`src/rtl/mem_port_arbiter_pkg.sv`:
```
// Shared types and constants for the memory port arbiter.
package mem_arb_pkg;

    typedef enum logic [1:0] {
        IDLE   = 2'd0,
        ACCESS = 2'd1,
        RESP   = 2'd2
    } state_e;

    typedef enum logic {
        REQ_IF = 1'b0,
        REQ_LS = 1'b1
    } req_id_e;

    localparam int MAX_MEM_LATENCY = 15;
    localparam int CNT_W           = 4;

endpackage

```
`src/rtl/mem_port_arbiter_if.sv`:
```
// Requester and memory-side signals of the arbiter; slave = arbiter, master = requesters + memory.
interface mem_port_arbiter_if #(
    parameter int ADDRESS_WIDTH = 5,
    parameter int DATA_SIZE     = 32
);
    logic                   if_req;
    logic [ADDRESS_WIDTH:0] if_addr;
    logic                   if_gnt;
    logic                   if_valid;
    logic [DATA_SIZE-1:0]   if_rdata;

    logic                   ls_req;
    logic                   ls_we;
    logic [ADDRESS_WIDTH:0] ls_addr;
    logic [DATA_SIZE-1:0]   ls_wdata;
    logic                   ls_gnt;
    logic                   ls_valid;
    logic [DATA_SIZE-1:0]   ls_rdata;

    logic                   mem_en;
    logic                   mem_we;
    logic [ADDRESS_WIDTH:0] mem_addr;
    logic [DATA_SIZE-1:0]   mem_wdata;
    logic [DATA_SIZE-1:0]   mem_rdata;

    logic                   busy;

    modport slave (
        input  if_req, if_addr, ls_req, ls_we, ls_addr, ls_wdata, mem_rdata,
        output if_gnt, if_valid, if_rdata, ls_gnt, ls_valid, ls_rdata,
        output mem_en, mem_we, mem_addr, mem_wdata, busy
    );

    modport master (
        output if_req, if_addr, ls_req, ls_we, ls_addr, ls_wdata, mem_rdata,
        input  if_gnt, if_valid, if_rdata, ls_gnt, ls_valid, ls_rdata,
        input  mem_en, mem_we, mem_addr, mem_wdata, busy
    );

endinterface

```
`src/rtl/mem_port_arbiter_picker.sv`:
```
// Combinational winner select between IF and LS.
// MEM_ARB_ROUND_ROBIN_EN: on contention pick the requester not granted last; otherwise LS wins.
module arb_picker
    import mem_arb_pkg::*;
(
    input  logic    if_req,
    input  logic    ls_req,
`ifdef MEM_ARB_ROUND_ROBIN_EN
    input  req_id_e last_winner,
`endif
    output logic    any_req,
    output req_id_e winner
);

    always_comb begin
        any_req = if_req | ls_req;
        winner  = REQ_IF;
        if (if_req && ls_req) begin
`ifdef MEM_ARB_ROUND_ROBIN_EN
            winner = (last_winner == REQ_LS) ? REQ_IF : REQ_LS;
`else
            winner = REQ_LS;
`endif
        end else if (ls_req) begin
            winner = REQ_LS;
        end
    end

endmodule

```
`src/rtl/mem_port_arbiter.sv`:
```
// Serialises IF fetches and LS loads/stores onto one memory port with a fixed access latency.
// MEM_ARB_ROUND_ROBIN_EN selects round-robin instead of LS-first arbitration.
module mem_port_arbiter
    import mem_arb_pkg::*;
#(
    parameter int ADDRESS_WIDTH = 5,
    parameter int DATA_SIZE     = 32,
    parameter int MEM_LATENCY   = 1
) (
    input  logic              clk,
    input  logic              rst,
    mem_port_arbiter_if.slave bus
);

    if (MEM_LATENCY < 1 || MEM_LATENCY > MAX_MEM_LATENCY) begin : g_bad_latency
        $error("mem_port_arbiter: MEM_LATENCY must be in 1..15");
    end

    localparam logic [CNT_W-1:0] LAT_M1 = CNT_W'(MEM_LATENCY - 1);

    state_e                 state_q, state_d;
    logic [CNT_W-1:0]       cnt_q, cnt_d;
    req_id_e                winner_q, winner_d;
    logic                   we_q, we_d;
    logic [ADDRESS_WIDTH:0] addr_q, addr_d;
    logic [DATA_SIZE-1:0]   wdata_q, wdata_d;
    logic [DATA_SIZE-1:0]   if_rdata_q, if_rdata_d;
    logic [DATA_SIZE-1:0]   ls_rdata_q, ls_rdata_d;
    logic                   if_gnt_q, if_gnt_d;
    logic                   ls_gnt_q, ls_gnt_d;
    logic                   any_req;
    req_id_e                pick;
`ifdef MEM_ARB_ROUND_ROBIN_EN
    req_id_e                last_q, last_d;
`endif

    arb_picker u_picker (
        .if_req      (bus.if_req),
        .ls_req      (bus.ls_req),
`ifdef MEM_ARB_ROUND_ROBIN_EN
        .last_winner (last_q),
`endif
        .any_req     (any_req),
        .winner      (pick)
    );

    always_comb begin
        state_d    = state_q;
        cnt_d      = cnt_q;
        winner_d   = winner_q;
        we_d       = we_q;
        addr_d     = addr_q;
        wdata_d    = wdata_q;
        if_rdata_d = if_rdata_q;
        ls_rdata_d = ls_rdata_q;
        if_gnt_d   = 1'b0;
        ls_gnt_d   = 1'b0;
`ifdef MEM_ARB_ROUND_ROBIN_EN
        last_d     = last_q;
`endif
        case (state_q)
            IDLE, RESP: begin
                if (any_req) begin
                    // Latch the winner's request so later changes on its inputs are ignored.
                    state_d  = ACCESS;
                    cnt_d    = LAT_M1;
                    winner_d = pick;
`ifdef MEM_ARB_ROUND_ROBIN_EN
                    last_d   = pick;
`endif
                    if (pick == REQ_LS) begin
                        we_d     = bus.ls_we;
                        addr_d   = bus.ls_addr;
                        wdata_d  = bus.ls_wdata;
                        ls_gnt_d = 1'b1;
                    end else begin
                        we_d     = 1'b0;
                        addr_d   = bus.if_addr;
                        wdata_d  = '0;
                        if_gnt_d = 1'b1;
                    end
                end else begin
                    state_d = IDLE;
                end
            end
            ACCESS: begin
                if (cnt_q == '0) begin
                    state_d = RESP;
                    if (!we_q) begin
                        if (winner_q == REQ_IF) if_rdata_d = bus.mem_rdata;
                        else                    ls_rdata_d = bus.mem_rdata;
                    end
                end else begin
                    cnt_d = cnt_q - 1'b1;
                end
            end
            default: state_d = IDLE;
        endcase
    end

    always_ff @(posedge clk or negedge rst) begin
        if (!rst) begin
            state_q    <= IDLE;
            cnt_q      <= '0;
            winner_q   <= REQ_IF;
            we_q       <= 1'b0;
            addr_q     <= '0;
            wdata_q    <= '0;
            if_rdata_q <= '0;
            ls_rdata_q <= '0;
            if_gnt_q   <= 1'b0;
            ls_gnt_q   <= 1'b0;
`ifdef MEM_ARB_ROUND_ROBIN_EN
            last_q     <= REQ_IF;
`endif
        end else begin
            state_q    <= state_d;
            cnt_q      <= cnt_d;
            winner_q   <= winner_d;
            we_q       <= we_d;
            addr_q     <= addr_d;
            wdata_q    <= wdata_d;
            if_rdata_q <= if_rdata_d;
            ls_rdata_q <= ls_rdata_d;
            if_gnt_q   <= if_gnt_d;
            ls_gnt_q   <= ls_gnt_d;
`ifdef MEM_ARB_ROUND_ROBIN_EN
            last_q     <= last_d;
`endif
        end
    end

    // Memory-side outputs decode straight from state so an async reset drops them at once.
    assign bus.busy      = (state_q != IDLE);
    assign bus.mem_en    = (state_q == ACCESS);
    assign bus.mem_we    = (state_q == ACCESS) && we_q;
    assign bus.mem_addr  = addr_q;
    assign bus.mem_wdata = wdata_q;
    assign bus.if_gnt    = if_gnt_q;
    assign bus.ls_gnt    = ls_gnt_q;
    assign bus.if_valid  = (state_q == RESP) && (winner_q == REQ_IF);
    assign bus.ls_valid  = (state_q == RESP) && (winner_q == REQ_LS);
    assign bus.if_rdata  = if_rdata_q;
    assign bus.ls_rdata  = ls_rdata_q;

endmodule

```
`src/flat_wrapper.sv`:
```
// flat-port wrapper written by rule: the top's interface ports become plain ports
module mem_port_arbiter_flat import mem_arb_pkg::*;
#(
    parameter int ADDRESS_WIDTH = 5,
    parameter int DATA_SIZE     = 32,
    parameter int MEM_LATENCY   = 1
)
  (clk, rst, bus_if_req, bus_if_addr, bus_ls_req, bus_ls_we, bus_ls_addr, bus_ls_wdata, bus_mem_rdata, bus_if_gnt, bus_if_valid, bus_if_rdata, bus_ls_gnt, bus_ls_valid, bus_ls_rdata, bus_mem_en, bus_mem_we, bus_mem_addr, bus_mem_wdata, bus_busy);
  mem_port_arbiter_if #(.ADDRESS_WIDTH(ADDRESS_WIDTH), .DATA_SIZE(DATA_SIZE)) bus_i ();
  input  logic clk;
  input  logic rst;
  input wire logic [$bits(bus_i.if_req)-1:0] bus_if_req;
  input wire logic [$bits(bus_i.if_addr)-1:0] bus_if_addr;
  input wire logic [$bits(bus_i.ls_req)-1:0] bus_ls_req;
  input wire logic [$bits(bus_i.ls_we)-1:0] bus_ls_we;
  input wire logic [$bits(bus_i.ls_addr)-1:0] bus_ls_addr;
  input wire logic [$bits(bus_i.ls_wdata)-1:0] bus_ls_wdata;
  input wire logic [$bits(bus_i.mem_rdata)-1:0] bus_mem_rdata;
  output wire logic [$bits(bus_i.if_gnt)-1:0] bus_if_gnt;
  output wire logic [$bits(bus_i.if_valid)-1:0] bus_if_valid;
  output wire logic [$bits(bus_i.if_rdata)-1:0] bus_if_rdata;
  output wire logic [$bits(bus_i.ls_gnt)-1:0] bus_ls_gnt;
  output wire logic [$bits(bus_i.ls_valid)-1:0] bus_ls_valid;
  output wire logic [$bits(bus_i.ls_rdata)-1:0] bus_ls_rdata;
  output wire logic [$bits(bus_i.mem_en)-1:0] bus_mem_en;
  output wire logic [$bits(bus_i.mem_we)-1:0] bus_mem_we;
  output wire logic [$bits(bus_i.mem_addr)-1:0] bus_mem_addr;
  output wire logic [$bits(bus_i.mem_wdata)-1:0] bus_mem_wdata;
  output wire logic [$bits(bus_i.busy)-1:0] bus_busy;
  assign bus_i.if_req = bus_if_req;
  assign bus_i.if_addr = bus_if_addr;
  assign bus_i.ls_req = bus_ls_req;
  assign bus_i.ls_we = bus_ls_we;
  assign bus_i.ls_addr = bus_ls_addr;
  assign bus_i.ls_wdata = bus_ls_wdata;
  assign bus_i.mem_rdata = bus_mem_rdata;
  assign bus_if_gnt = bus_i.if_gnt;
  assign bus_if_valid = bus_i.if_valid;
  assign bus_if_rdata = bus_i.if_rdata;
  assign bus_ls_gnt = bus_i.ls_gnt;
  assign bus_ls_valid = bus_i.ls_valid;
  assign bus_ls_rdata = bus_i.ls_rdata;
  assign bus_mem_en = bus_i.mem_en;
  assign bus_mem_we = bus_i.mem_we;
  assign bus_mem_addr = bus_i.mem_addr;
  assign bus_mem_wdata = bus_i.mem_wdata;
  assign bus_busy = bus_i.busy;
  mem_port_arbiter #(.ADDRESS_WIDTH(ADDRESS_WIDTH), .DATA_SIZE(DATA_SIZE), .MEM_LATENCY(MEM_LATENCY)) u_core (.clk(clk), .rst(rst), .bus(bus_i));
endmodule
```
`config.mk`:
```
export PLATFORM = ihp-sg13g2
export DESIGN_NAME = mem_port_arbiter_flat
export DESIGN_NICKNAME = d
export VERILOG_FILES = /design/src/rtl/mem_port_arbiter_pkg.sv /design/src/rtl/mem_port_arbiter_if.sv /design/src/rtl/mem_port_arbiter_picker.sv /design/src/rtl/mem_port_arbiter.sv /design/src/flat_wrapper.sv
export SDC_FILE = /design/constraint.sdc
export NUM_CORES = 1
export LEC_CHECK = 0
export BUFFER_PORTS_ARGS = -buffer_cell sg13g2_buf_2
export CAP_MARGIN = 0
export CORE_UTILIZATION = 49
export DETAILED_ROUTE_END_ITERATION = 7
export PLACE_DENSITY_LB_ADDON = 0.25
export RECOVER_POWER = 100
export REMOVE_ABC_BUFFERS = 1
export SYNTH_ARGS = -nofsm -noshare
export SYNTH_HDL_FRONTEND = slang
export SYNTH_SLANG_ARGS = --single-unit
```
`constraint.sdc`:
```
create_clock -name clk -period 1.3 [get_ports clk]
set_input_delay 0.065 -clock clk [delete_from_list [all_inputs] [get_ports clk]]
set_output_delay 0.065 -clock clk [all_outputs]
set_load 0.02 [all_outputs]
```
Word-level counts from Yosys, hierarchy flattened --
Cells that the tools add are included.
Operators by class: $lt $le $gt $ge 0, equality and inequality tests 5, shift-type cells 0, multipliers 0, bitwise gates (word level) 3, multiplexer cells 17, div/mod/pow operators 0, add/sub/neg operators 1, reductions and logical operators 13
Operators with widths (number):
- 32-bit 2-to-1 mux | 1
- 1-bit 2-to-1 mux | 10
- 4-bit 2-to-1 mux | 2
- 4-bit case mux with 2 select lines | 1
- 4-bit AND reduction | 2
- 6-bit 2-to-1 mux | 1
- 1-bit logical AND | 4
- 4-bit logical NOT | 1
- 2-bit by 1-bit != test with 1-bit output, second input constant | 2
- 2-bit case mux with 2 select lines | 1
- 2-bit nonzero test | 2
- 4-bit by 1-bit subtractor with 4-bit output, second input constant | 1
- 3-bit AND reduction | 1
- 2-bit by 1-bit == test with 1-bit output, second input constant | 1
- 2-bit == test, second input constant | 1
- 2-bit logical NOT | 1
- 2-bit 2-to-1 mux | 1
- 2-bit != test, second input constant | 1
- 1-bit inverter | 2
- 2-bit AND reduction | 1
- 2-bit OR reduction | 1
- 1-bit OR | 1
Word-level totals: input bits 81, ROM bits 0, register bits 112, bits in writable memories 0, latch bits 0, logic and storage cells 49, memories kept 0, output and inout bits 109

Logic depth before layout (Yosys ltp) --
Gate-level depths: netlist of run 1.
word-level depth 5, depth in mapped cells 6, mapped depth without buffers 4

Modules after synthesis --
Synthesis of run 1 repeated with hierarchy kept, for this count alone.
Second synthesis, totals: cell total of the unflattened synthesis 359, area total of the unflattened synthesis 8438.8 sq um
Modules (own cells, without submodules):
- mem_port_arbiter | instances 1, cells an instance 357, area an instance 8422.4 sq um
- arb_picker | instances 1, cells an instance 2, area an instance 16.3 sq um

Least setup slack after synthesis of run 1 --
No wires, ideal clock.
kind reg2reg, from reg u_core.cnt_q[0], to reg u_core.if_rdata_q[0] (netlist: u_core.bus.if_rdata[0]), period minus slack after synthesis 1.096 ns, setup slack 0.204 ns, cell stages (with the launch flop) 7, data arrival time 0.974 ns, buffers on the path 2, path through dfrbpq_1 > or4_1 > nor3_2 > nor2b_2 > buf_8 > buf_16 > mux2_1
Between the ends: cells in the longest elaborated chain, start to end 2
RTL lines:
- start, declared | RTL line mem_port_arbiter.sv:22 | logic [CNT_W-1:0] cnt_q, cnt_d;
- start signal, assigned | RTL line mem_port_arbiter.sv:118 | cnt_q <= cnt_d;
- 4-bit logical NOT | RTL line mem_port_arbiter.sv:87 | if (cnt_q == '0) begin
- 4-bit AND reduction (no line)
- end signal, assigned | RTL line mem_port_arbiter.sv:123 | if_rdata_q <= if_rdata_d;
- end, declared | RTL line mem_port_arbiter.sv:27 | logic [DATA_SIZE-1:0] if_rdata_q, if_rdata_d;
Every way passes these cells. A chain may end at the register's enable or synchronous reset.

Final worst setup path of run 1 --
from reg u_core.cnt_q[0], to reg u_core.if_rdata_q[14] (netlist: u_core.bus.if_rdata[14])
The elaborated chain is that of the path after synthesis.

==> run_results.csv, run 1 <==
group,metric,value,unit
run_status,outcome,"finished with violations",
run_status,failed_checks,"max-fanout violations",
clock_network,clkTransAtPathRegs,40,ps
global_routing,grt.total_usage,9.48,%
sta,period_share,93.1,%
yosys,synth_top_area_share,68.3,%
placed_design,dp_hpwl,13.6,mm
global_routing,grt_pass1_vias,3702,
job,drv_cap,0,
yosys,ys_ff_latch,112,
clock_network,clock_path_buffers,2,
worst_setup_path,cpPeakStageDelay,240,ps
global_routing,grt_max_degree,17,
drt,detail-route-antenna-nets,0,
clock_network,cts_setup_buffers,0,
cells_and_area,layout_commonest_cell,"buf_1",
drt,drt_iter0_drc,240,
worst_setup_path,cp.buffers_inverters,2,
sta,finalCriticalPeriod,1210,ps
placed_design,io_buffers,189,
clock_network,cts-root-buf,"buf_4",
min_path,min_path_type,"in -> reg",
sta,holdWs,74.5,ps
yosys,synthTopCellsByArea,"dfrbpq_1 68%, mux2_1 14%, a22oi_1 4.5%",
placed_design,place_congestion,0.556,
drt,avgViaCountPerCell,5.51,
sta,max-slew-margin-rel,88.8,%
global_routing,grt_pass1_wl,27.7,mm
yosys,seq_area_frac_synth,68.3,%
drt,vias,3521,
worst_setup_path,cp_max_fo,8,
cells_and_area,layout_common_cells,"153 x buf_1, 112 x dfrbpq_1, 84 x buf_2",
cells_and_area,final_area,0.0114,mm2
drt,drc,0,
yosys,synth_mux_area_share,14.4,%
sta,setup_viol,0,
sta,drv_fanout,1,
floorplanning,die_w,163,um
worst_setup_path,crit_slowest_cell,"or4_1",
drt,wl_metal3,6.73,mm
clock_network,htreeDepth,4,
drt,first_pass_iters,4,
floorplanning,die_area,0.0266,mm2
clock_network,cts.sinks,112,
sta,fmax,826,MHz
power_and_ir_drop,ir_worst_vdd,15.4,mV
yosys,synth-simple-area-share,4.40,%
placed_design,place_area,0.00991,mm2
sta,finalClockSkew,9.39,ps
sta,slew_violations,0,
yosys,synth_warnings,1,
drt,wl,18.5,mm
drt,wl_metal4,871,um
power_and_ir_drop,power_density,959,mW/mm2
yosys,synth_xor_area_share,0,%
yosys,ys.flop_type,"dfrbpq_1",
placed_design,post-place-cells,542,
sta,hold_viol_final,0,
worst_setup_path,cp-start-kind,"flop",
worst_setup_path,cp.arrival,1430,ps
cells_and_area,final_layout_size_suffix_gt1_share,16.7,%
sta,tightest_slew,281,ps
global_routing,gr-total-overflow,0,
floorplanning,initial_core_util,50.5,%
cells_and_area,antenna_cells,0,
floorplanning,core-area,0.0159,mm2
yosys,synth_cell_type_count,24,
global_routing,antenna_found_initial,0,
cells_and_area,fillers,704,
cells_and_area,nets,722,
power_and_ir_drop,power_leakage,382,nW
floorplanning,pin_count,190,
floorplanning,die_y,163,um
worst_setup_path,critical_path.top_delay_family,"simple AND/OR/NAND/NOR gates",
floorplanning,std_cell_rows,33,
cells_and_area,fin_cells,639,
worst_setup_path,cp_cell_sequence,"or4_1 > nor3_2 > nor2b_2 > buf_8 > buf_2 > mux2_1",
yosys,avgSynthCellArea,25.1,um2
floorplanning,nWellTaps,0,
sta,grt_setup_unrepaired,"false",
drt,dr.max_layer_used,"Metal4",
yosys,syn-cell-area,0.00804,mm2
clock_network,clkLatencyLatePin,340,ps
worst_setup_path,cp-end-kind,"flop",
yosys,synth_comb_area_leader,"multiplexers",
yosys,synth_compound_area_share,6.53,%
cells_and_area,area_growth_syn_to_layout,41.3,%
cells_and_area,post-route-util,71.3,%
clock_network,cts_tree,"built",
clock_network,numCtsBuffers,17,
worst_setup_path,critPathKind,"reg -> reg",
drt,wl_metal2,10.9,mm
yosys,syn_inst,320,
worst_setup_path,cp.required,1520,ps
drt,wl_per_cell,29.0,um
yosys,synth_top_area_cell,"dfrbpq_1",
## worst register-to-register path: stages, from the launching register on
cell and delay (ps):
dfrbpq_1 180, or4_1 240, nor3_2 100, nor2b_2 150
buf_8 100, buf_2 150, mux2_1 190
## routing by layer
layer	vias to the layer above	track usage, %
Metal5	-	0
Metal4	0	0.396
Metal3	118	12.2
Metal1	1831	-
Metal2	1572	27.1
## path summary, 6_finish.rpt
kind / startpoint / end / slack [ps] / cells after the start
max: u_core.cnt_q[0]$_DFFE_PN0P_ / u_core.bus.if_rdata[14]$_DFFE_PN0P_ / 90 / 6
min reg2reg: u_core.bus.mem_addr[0]$_DFFE_PN0P_ / u_core.bus.mem_addr[0]$_DFFE_PN0P_ / 280 / 2
max in group asynchronous: rst / u_core.bus.ls_rdata[13]$_DFFE_PN0P_ / 340 / 4
min: bus_ls_req / u_core.winner_q$_DFFE_PN0P_ / 70 / 3
max reg2reg: u_core.cnt_q[0]$_DFFE_PN0P_ / u_core.bus.if_rdata[14]$_DFFE_PN0P_ / 90 / 6
min in group asynchronous: rst / u_core.bus.mem_wdata[28]$_DFFE_PN0P_ / 420 / 2
## per-stage QoR
| stage | worst slack [ps] | total power, W | TNS (ps) |
|---|---|---|---|
| 4_1_cts | 59.0 | 0.0112 | 0 |
| 5_1_grt | 13.9 | 0.0113 | 0 |
| 3_3_place_gp | 98.2 | 0.00932 | 0 |
| 6_report | 89.4 | 0.0109 | 0 |
| 2_1_floorplan | -366 | 0.00800 | -19560 |
| 3_5_place_dp | 75.6 | 0.00936 | 0 |
## state kept, by name, indices dropped and copies added, names as in the netlist
name / flops
u_core.bus.mem_wdata: 32
u_core.we_q: 1
u_core.winner_q: 1
u_core.bus.ls_gnt: 1
u_core.cnt_q: 4
u_core.bus.mem_addr: 6
u_core.state_q: 2
u_core.bus.ls_rdata: 32
u_core.bus.if_rdata: 32
u_core.bus.if_gnt: 1
## cells by family after synthesis
| family | after synthesis |
|---|---|
| buf+inv | 55 |
| mux | 64 |
| compound gates | 51 |
| flops | 112 |
| simple gates | 38 |
## cells in the mapped netlist, types with 4 or more instances
cell        n
a22oi_1    33
o21ai_1    11
nor2b_1     7
mux2_1     64
buf_8       4
dfrbpq_1  112
inv_1      37
nand2_1    10
buf_1      11
a21oi_1     6
nand3_1     5
nor2_1      4
## what timing repair did
action | 4_1_cts | 5_1_grt
gates resized for setup | 0 | 2
setup endpoints to repair | 0 | 2
endpoints found under the hold margin | 106 | 0
hold buffers | 80 | 0
## power by group
group	switching (W)	internal, W
clock network	0.000772	0.000929
logic	0.00141	0.00116
registers	0.000398	0.00622
total	0.00258	0.00831
## area by class of cell
type	count	area, um2	area share (%)
sequential	112	5490	48.3
timing repair buffer	320	3240	28.5
multi-input combinational	153	2040	17.9
clock buffer	17	392	3.45
inverter	37	201	1.77
No activity file was read; power rests on OpenSTA's default activity.
==> run 2: changes to the inputs <==
--- a/config.mk
+++ b/config.mk
@@ -6,7 +6,7 @@
 export NUM_CORES = 1
 export LEC_CHECK = 0
 export BUFFER_PORTS_ARGS = -buffer_cell sg13g2_buf_2
-export CAP_MARGIN = 0
+export CAP_MARGIN = 10
 export CORE_UTILIZATION = 49
 export DETAILED_ROUTE_END_ITERATION = 7
 export PLACE_DENSITY_LB_ADDON = 0.25
==> constraint.sdc (replaced) <==
create_clock -name clk -period 1.3 [get_ports clk]
set_input_delay 0.26 -clock clk [delete_from_list [all_inputs] [get_ports clk]]
set_output_delay 0.26 -clock clk [all_outputs]
set_load 0.02 [all_outputs]
==> run 2 against run 1 <==
  * The flow still finishes with violations (max-fanout violations)
  * Setup slack gained 6.1 ps
  * Critical path depth decreased by 2
  * Flip-flop and latch count unchanged
  * Register-to-register slack hardly changed
  * Global-route usage down 0.99 points
  * Power fell by 1.7%
  * Clock skew fell by 4.8 ps
  * Via count shrank 11%
  * Count of clock-buffer cells in the layout did not move
  * Sequential share of layout area increased by 6.2 points
  * Routed wire length down 10%
  * Highest routed layer unchanged
==> run_results.csv, run 2 (synthesized netlist as in run 1, its figures left out) <==
group,metric,value,unit
run_status,outcome,"finished with violations",
run_status,failed_checks,"max-fanout violations",
drt,wl_metal4,231,um
placed_design,place_congestion,0.558,
floorplanning,die_w,163,um
floorplanning,std_cell_rows,33,
sta,setup_viol,0,
drt,detail-route-antenna-nets,0,
clock_network,cts-root-buf,"buf_4",
cells_and_area,area_growth_syn_to_layout,25.2,%
floorplanning,die_area,0.0266,mm2
worst_setup_path,cp-end-kind,"primary output",
drt,drt_iter0_drc,169,
placed_design,dp_hpwl,13.9,mm
cells_and_area,layout_commonest_cell,"buf_1",
worst_setup_path,cp_max_fo,6,
worst_setup_path,cp.required,1040,ps
clock_network,clkLatencyLatePin,330,ps
drt,wl,16.7,mm
worst_setup_path,cp.arrival,940,ps
clock_network,clock_path_buffers,2,
drt,avgViaCountPerCell,5.65,
drt,wl_metal2,10.0,mm
global_routing,grt_pass1_wl,24.8,mm
sta,hold_viol_final,0,
global_routing,grt_pass1_vias,3347,
cells_and_area,fillers,799,
sta,fmax,830,MHz
global_routing,gr-total-overflow,0,
floorplanning,die_y,163,um
power_and_ir_drop,p_clk_share,15.7,%
global_routing,grt_max_degree,17,
floorplanning,core-area,0.0159,mm2
global_routing,grt.total_usage,8.48,%
power_and_ir_drop,switching_share,23.6,%
clock_network,clkTransAtPathRegs,40,ps
sta,finalCriticalPeriod,1200,ps
drt,wl_per_cell,30.0,um
sta,slew_violations,0,
power_and_ir_drop,power_density,1060,mW/mm2
floorplanning,nWellTaps,0,
cells_and_area,final_area,0.0101,mm2
sta,drv_fanout,1,
sta,max-slew-margin-rel,90.8,%
floorplanning,pin_count,190,
sta,tightest_slew,232,ps
min_path,min_path_type,"in -> reg",
cells_and_area,final_layout_size_suffix_gt1_share,20.3,%
drt,wl_metal3,6.44,mm
power_and_ir_drop,power,0.0107,W
drt,vias,3140,
power_and_ir_drop,power_leakage,433,nW
cells_and_area,layout_common_cells,"146 x buf_1, 112 x dfrbpq_1, 86 x buf_2",
worst_setup_path,critPathKind,"reg -> out",
power_and_ir_drop,ir_worst_vdd,11.5,mV
sta,finalClockSkew,4.58,ps
cells_and_area,nets,639,
global_routing,antenna_found_initial,0,
cells_and_area,antenna_cells,0,
drt,drc,0,
clock_network,cts.sinks,112,
floorplanning,initial_core_util,50.5,%
power_and_ir_drop,power.internal,0.00818,W
clock_network,cts_tree,"built",
drt,first_pass_iters,4,
worst_setup_path,cp-start-kind,"flop",
clock_network,htreeDepth,4,
placed_design,io_buffers,189,
sta,grt_setup_unrepaired,"false",
clock_network,numCtsBuffers,17,
sta,period_share,92.7,%
power_and_ir_drop,power_frac_comb,22.4,%
power_and_ir_drop,seq_power_share,61.8,%
placed_design,place_area,0.00988,mm2
power_and_ir_drop,switchingPower,0.00253,W
job,drv_cap,0,
run 2: layout make-up:
class                      count  area (um2)  area share (%)
timing repair buffer         237        1940            19.3
sequential                   112        5490            54.5
multi-input combinational    153        2040            20.3
inverter                      37         203            2.02
clock buffer                  17         392            3.89
run 2: worst paths after layout:
kind                                                     from                              endpoint  slack [ps]  cells after the start
max in group asynchronous                                 rst           u_core.bus.if_gnt$_DFF_PN0_         500                      3
min in group asynchronous                                 rst  u_core.bus.mem_wdata[13]$_DFFE_PN0P_         270                      1
hold / removal                                     bus_ls_req           u_core.bus.if_gnt$_DFF_PN0_         110                      2
setup / recovery                u_core.state_q[1]$_DFFE_PN0P_                            bus_mem_we         100                      4
setup reg to reg                  u_core.cnt_q[3]$_DFFE_PN0P_    u_core.bus.if_rdata[7]$_DFFE_PN0P_         100                      6
hold reg to reg            u_core.bus.mem_addr[0]$_DFFE_PN0P_    u_core.bus.mem_addr[0]$_DFFE_PN0P_         280                      2
run 2: critical path, stage by stage (launching register included):
cell and delay [ps]:
dfrbpq_1 180, nand2b_2 150, inv_2 90, and2_1 100, buf_2 90
run 2: repair_timing:
item	CTS	global route
hold buffers	0	0
gates resized for setup	1	5
endpoints found under the setup margin	1	38
endpoints found under the hold margin	0	0
setup buffers	0	1
run 2: through the flow:
stage	worst slack [ps]	TNS, ps	hold slack (ps)	cells	utilization, %
after global placement	92.7	0	271	538	62.0
final	95.5	0	107	556	63.2
after detailed placement	51.9	0	278	538	62.0
after global routing	5.35	0	79.1	556	63.2
after CTS	31.9	0	93.7	555	64.5
after floorplan	-561	-28140	277	302	-
run 2: power by group through the flow:
stage	Clock (W)	Combinational (W)	Sequential [W]
after floorplan	0	0.000750	0.00724
after global placement	0	0.00263	0.00669
after detailed placement	0	0.00269	0.00669
after CTS	0.00173	0.00269	0.00665
after global routing	0.00186	0.00259	0.00672
final	0.00169	0.00240	0.00662
run 2: routing by layer:
metal / up-vias / GRT usage (%) / share of wire, %
Metal4: 0 / 0 / 1.4
Metal5: - / 0 / 0
Metal1: 1669 / - / -
Metal3: 37 / 11.7 / 39
Metal2: 1434 / 23.6 / 60
==> run 3: changes to the inputs <==
--- a/config.mk
+++ b/config.mk
@@ -7,8 +7,9 @@
 export LEC_CHECK = 0
 export BUFFER_PORTS_ARGS = -buffer_cell sg13g2_buf_2
 export CAP_MARGIN = 10
-export CORE_UTILIZATION = 49
+export CORE_UTILIZATION = 40
 export DETAILED_ROUTE_END_ITERATION = 7
+export MAX_ROUTING_LAYER = Metal4
 export PLACE_DENSITY_LB_ADDON = 0.25
 export RECOVER_POWER = 100
 export REMOVE_ABC_BUFFERS = 1
==> run 3 against run 2 <==
  * The flow still finishes with violations (max-fanout violations)
  * Count of clock-buffer cells in the layout stayed put
  * Sequential power hardly changed
  * First-iteration DRC count is 21% lower
  * Register-to-register slack worse by 40 ps
  * Critical path depth is 2 higher
  * Fmax is 3.3% lower
  * Routed wire length is 3.7% higher
  * Clock skew is 1.3 ps lower
  * Global-route usage is 1.8 points higher
  * Combinational power is 3% higher
  * Cell area is 4.8% higher
  * Sequential share of layout area is 2.5 points lower
  * Critical path type is now reg -> reg
  * Critical endpoint is now u_core.bus.if_rdata[19]$_DFFE_PN0P_
==> run_results.csv, run 3 (synthesized netlist as in run 1, its figures left out) <==
group,metric,value,unit
cells_and_area,final_layout_size_suffix_gt1_share,20.4,%
drt,first_pass_iters,4,
worst_setup_path,cp-start-kind,"flop",
drt,drc,0,
placed_design,place_area,0.00988,mm2
drt,wl,17.3,mm
floorplanning,std_cell_rows,37,
sta,holdWs,107,ps
global_routing,grt_max_degree,17,
clock_network,cts_tree,"built",
drt,wl_per_cell,30.3,um
drt,wl_metal2,10.7,mm
power_and_ir_drop,power_leakage,643,nW
sta,drv_fanout,1,
cells_and_area,post-route-util,53.4,%
power_and_ir_drop,power_density,1120,mW/mm2
placed_design,place_congestion,0.691,
sta,hold_viol_final,0,
job,drv_cap,0,
drt,wl_metal4,114,um
floorplanning,die_y,177,um
floorplanning,core-area,0.0197,mm2
cells_and_area,area_growth_syn_to_layout,31.2,%
cells_and_area,layout_commonest_cell,"buf_1",
worst_setup_path,cp-end-kind,"flop",
sta,finalClockSkew,3.27,ps
floorplanning,nWellTaps,0,
worst_setup_path,cp.arrival,1420,ps
worst_setup_path,cp_max_fo,8,
cells_and_area,layout_common_cells,"158 x buf_1, 111 x dfrbpq_1, 87 x buf_2",
run_status,failed_checks,"max-fanout violations",
clock_network,clkTransAtPathRegs,30,ps
global_routing,grt_pass1_vias,3512,
floorplanning,die_w,177,um
power_and_ir_drop,ir_worst_vdd,10.8,mV
drt,detail-route-antenna-nets,0,
global_routing,grt.total_usage,10.3,%
placed_design,pre_cts_ws,29.5,ps
floorplanning,die_area,0.0312,mm2
cells_and_area,final_area,0.0105,mm2
drt,avgViaCountPerCell,5.66,
placed_design,dp_hpwl,14.3,mm
clock_network,clock_path_buffers,2,
clock_network,cts-root-buf,"buf_8",
sta,setup_viol,0,
clock_network,clkLatencyLatePin,300,ps
drt,wl_metal3,6.50,mm
clock_network,cts.sinks,112,
power_and_ir_drop,power,0.0118,W
sta,tightest_slew,333,ps
worst_setup_path,cp.required,1480,ps
sta,max-slew-margin-rel,86.7,%
clock_network,htreeDepth,4,
sta,period_share,95.8,%
placed_design,io_buffers,189,
cells_and_area,nets,653,
sta,slew_violations,0,
run_status,outcome,"finished with violations",
cells_and_area,antenna_cells,0,
floorplanning,pin_count,190,
global_routing,grt_pass1_wl,25.8,mm
sta,finalCriticalPeriod,1250,ps
sta,fmax,803,MHz
drt,vias,3227,
clock_network,holdBufCountCts,0,
drt,drt_iter0_drc,133,
floorplanning,initial_core_util,40.7,%
global_routing,antenna_found_initial,0,
min_path,min_path_type,"in -> reg",
global_routing,gr-total-overflow,0,
clock_network,numCtsBuffers,17,
sta,setup_slack,54.3,ps
worst_setup_path,critPathKind,"reg -> reg",
==> run 3: changes by cell type in the layout (fill, tap and decap cells not counted), sizes merged <==
| cell | change |
|---|---|
| buf | +14 |
==> run 3: final timing paths <==
| kind | from | cells past startpoint | endpoint | slack [ps] |
|---|---|---|---|---|
| setup / recovery | u_core.cnt_q[1]$_DFFE_PN0P_ | 6 | u_core.bus.if_rdata[19]$_DFFE_PN0P_ | 50 |
| hold / removal | bus_ls_req | 2 | u_core.bus.if_gnt$_DFF_PN0_ | 110 |
| setup reg to reg | u_core.cnt_q[1]$_DFFE_PN0P_ | 6 | u_core.bus.if_rdata[19]$_DFFE_PN0P_ | 50 |
| hold reg to reg | u_core.bus.mem_addr[3]$_DFFE_PN0P_ | 2 | u_core.bus.mem_addr[3]$_DFFE_PN0P_ | 280 |
| max in group asynchronous | rst | 3 | u_core.bus.mem_wdata[16]$_DFFE_PN0P_ | 470 |
| min in group asynchronous | rst | 1 | u_core.cnt_q[2]$_DFFE_PN0P_ | 300 |
==> run 3: routing by layer <==
metal | track usage, % | up-vias | part of all wire (%)
Metal1 | - | 1694 | -
Metal2 | 20.9 | 1497 | 62
Metal3 | 10.1 | 36 | 38
Metal4 | 0 | 0 | 0.66
Metal5 | - | - | 0
==> run 3: report_power, final <==
| part | switching, W | internal, W | total, W |
|---|---|---|---|
| clock | 0.000922 | 0.00184 | 0.00276 |
| sequential | 0.000375 | 0.00623 | 0.00660 |
| combinational | 0.00141 | 0.00105 | 0.00246 |
==> run 3: area by class of cell <==
class / count / area, um2
fillers: 1115 / 9190
flip-flops and latches: 112 / 5490
repair buffers: 251 / 2060
multi-input cells: 153 / 2040
clock buffers: 17 / 749
inverters: 37 / 207
==> run 3: stage by stage <==
step                instances  TNS (ps)
CTS                       559         0
global route              570      -127
detailed placement        542         0
global placement          542         0
floorplan                 302    -28140
finish                    570         0
==> run 3: timing repair <==
| item | CTS | global route |
|---|---|---|
| endpoints found under the setup margin | 0 | 46 |
| endpoints found under the hold margin | 0 | 0 |
| resized for setup | 0 | 7 |
| setup buffers | 0 | 11 |
==> run 3: worst max-delay path, cell delays in order, from the launching register on <==
cell	delay (ps)
dfrbpq_2	190
or4_1	250
nor3_2	120
nor2b_2	190
buf_8	120
buf_1	90
mux2_1	170
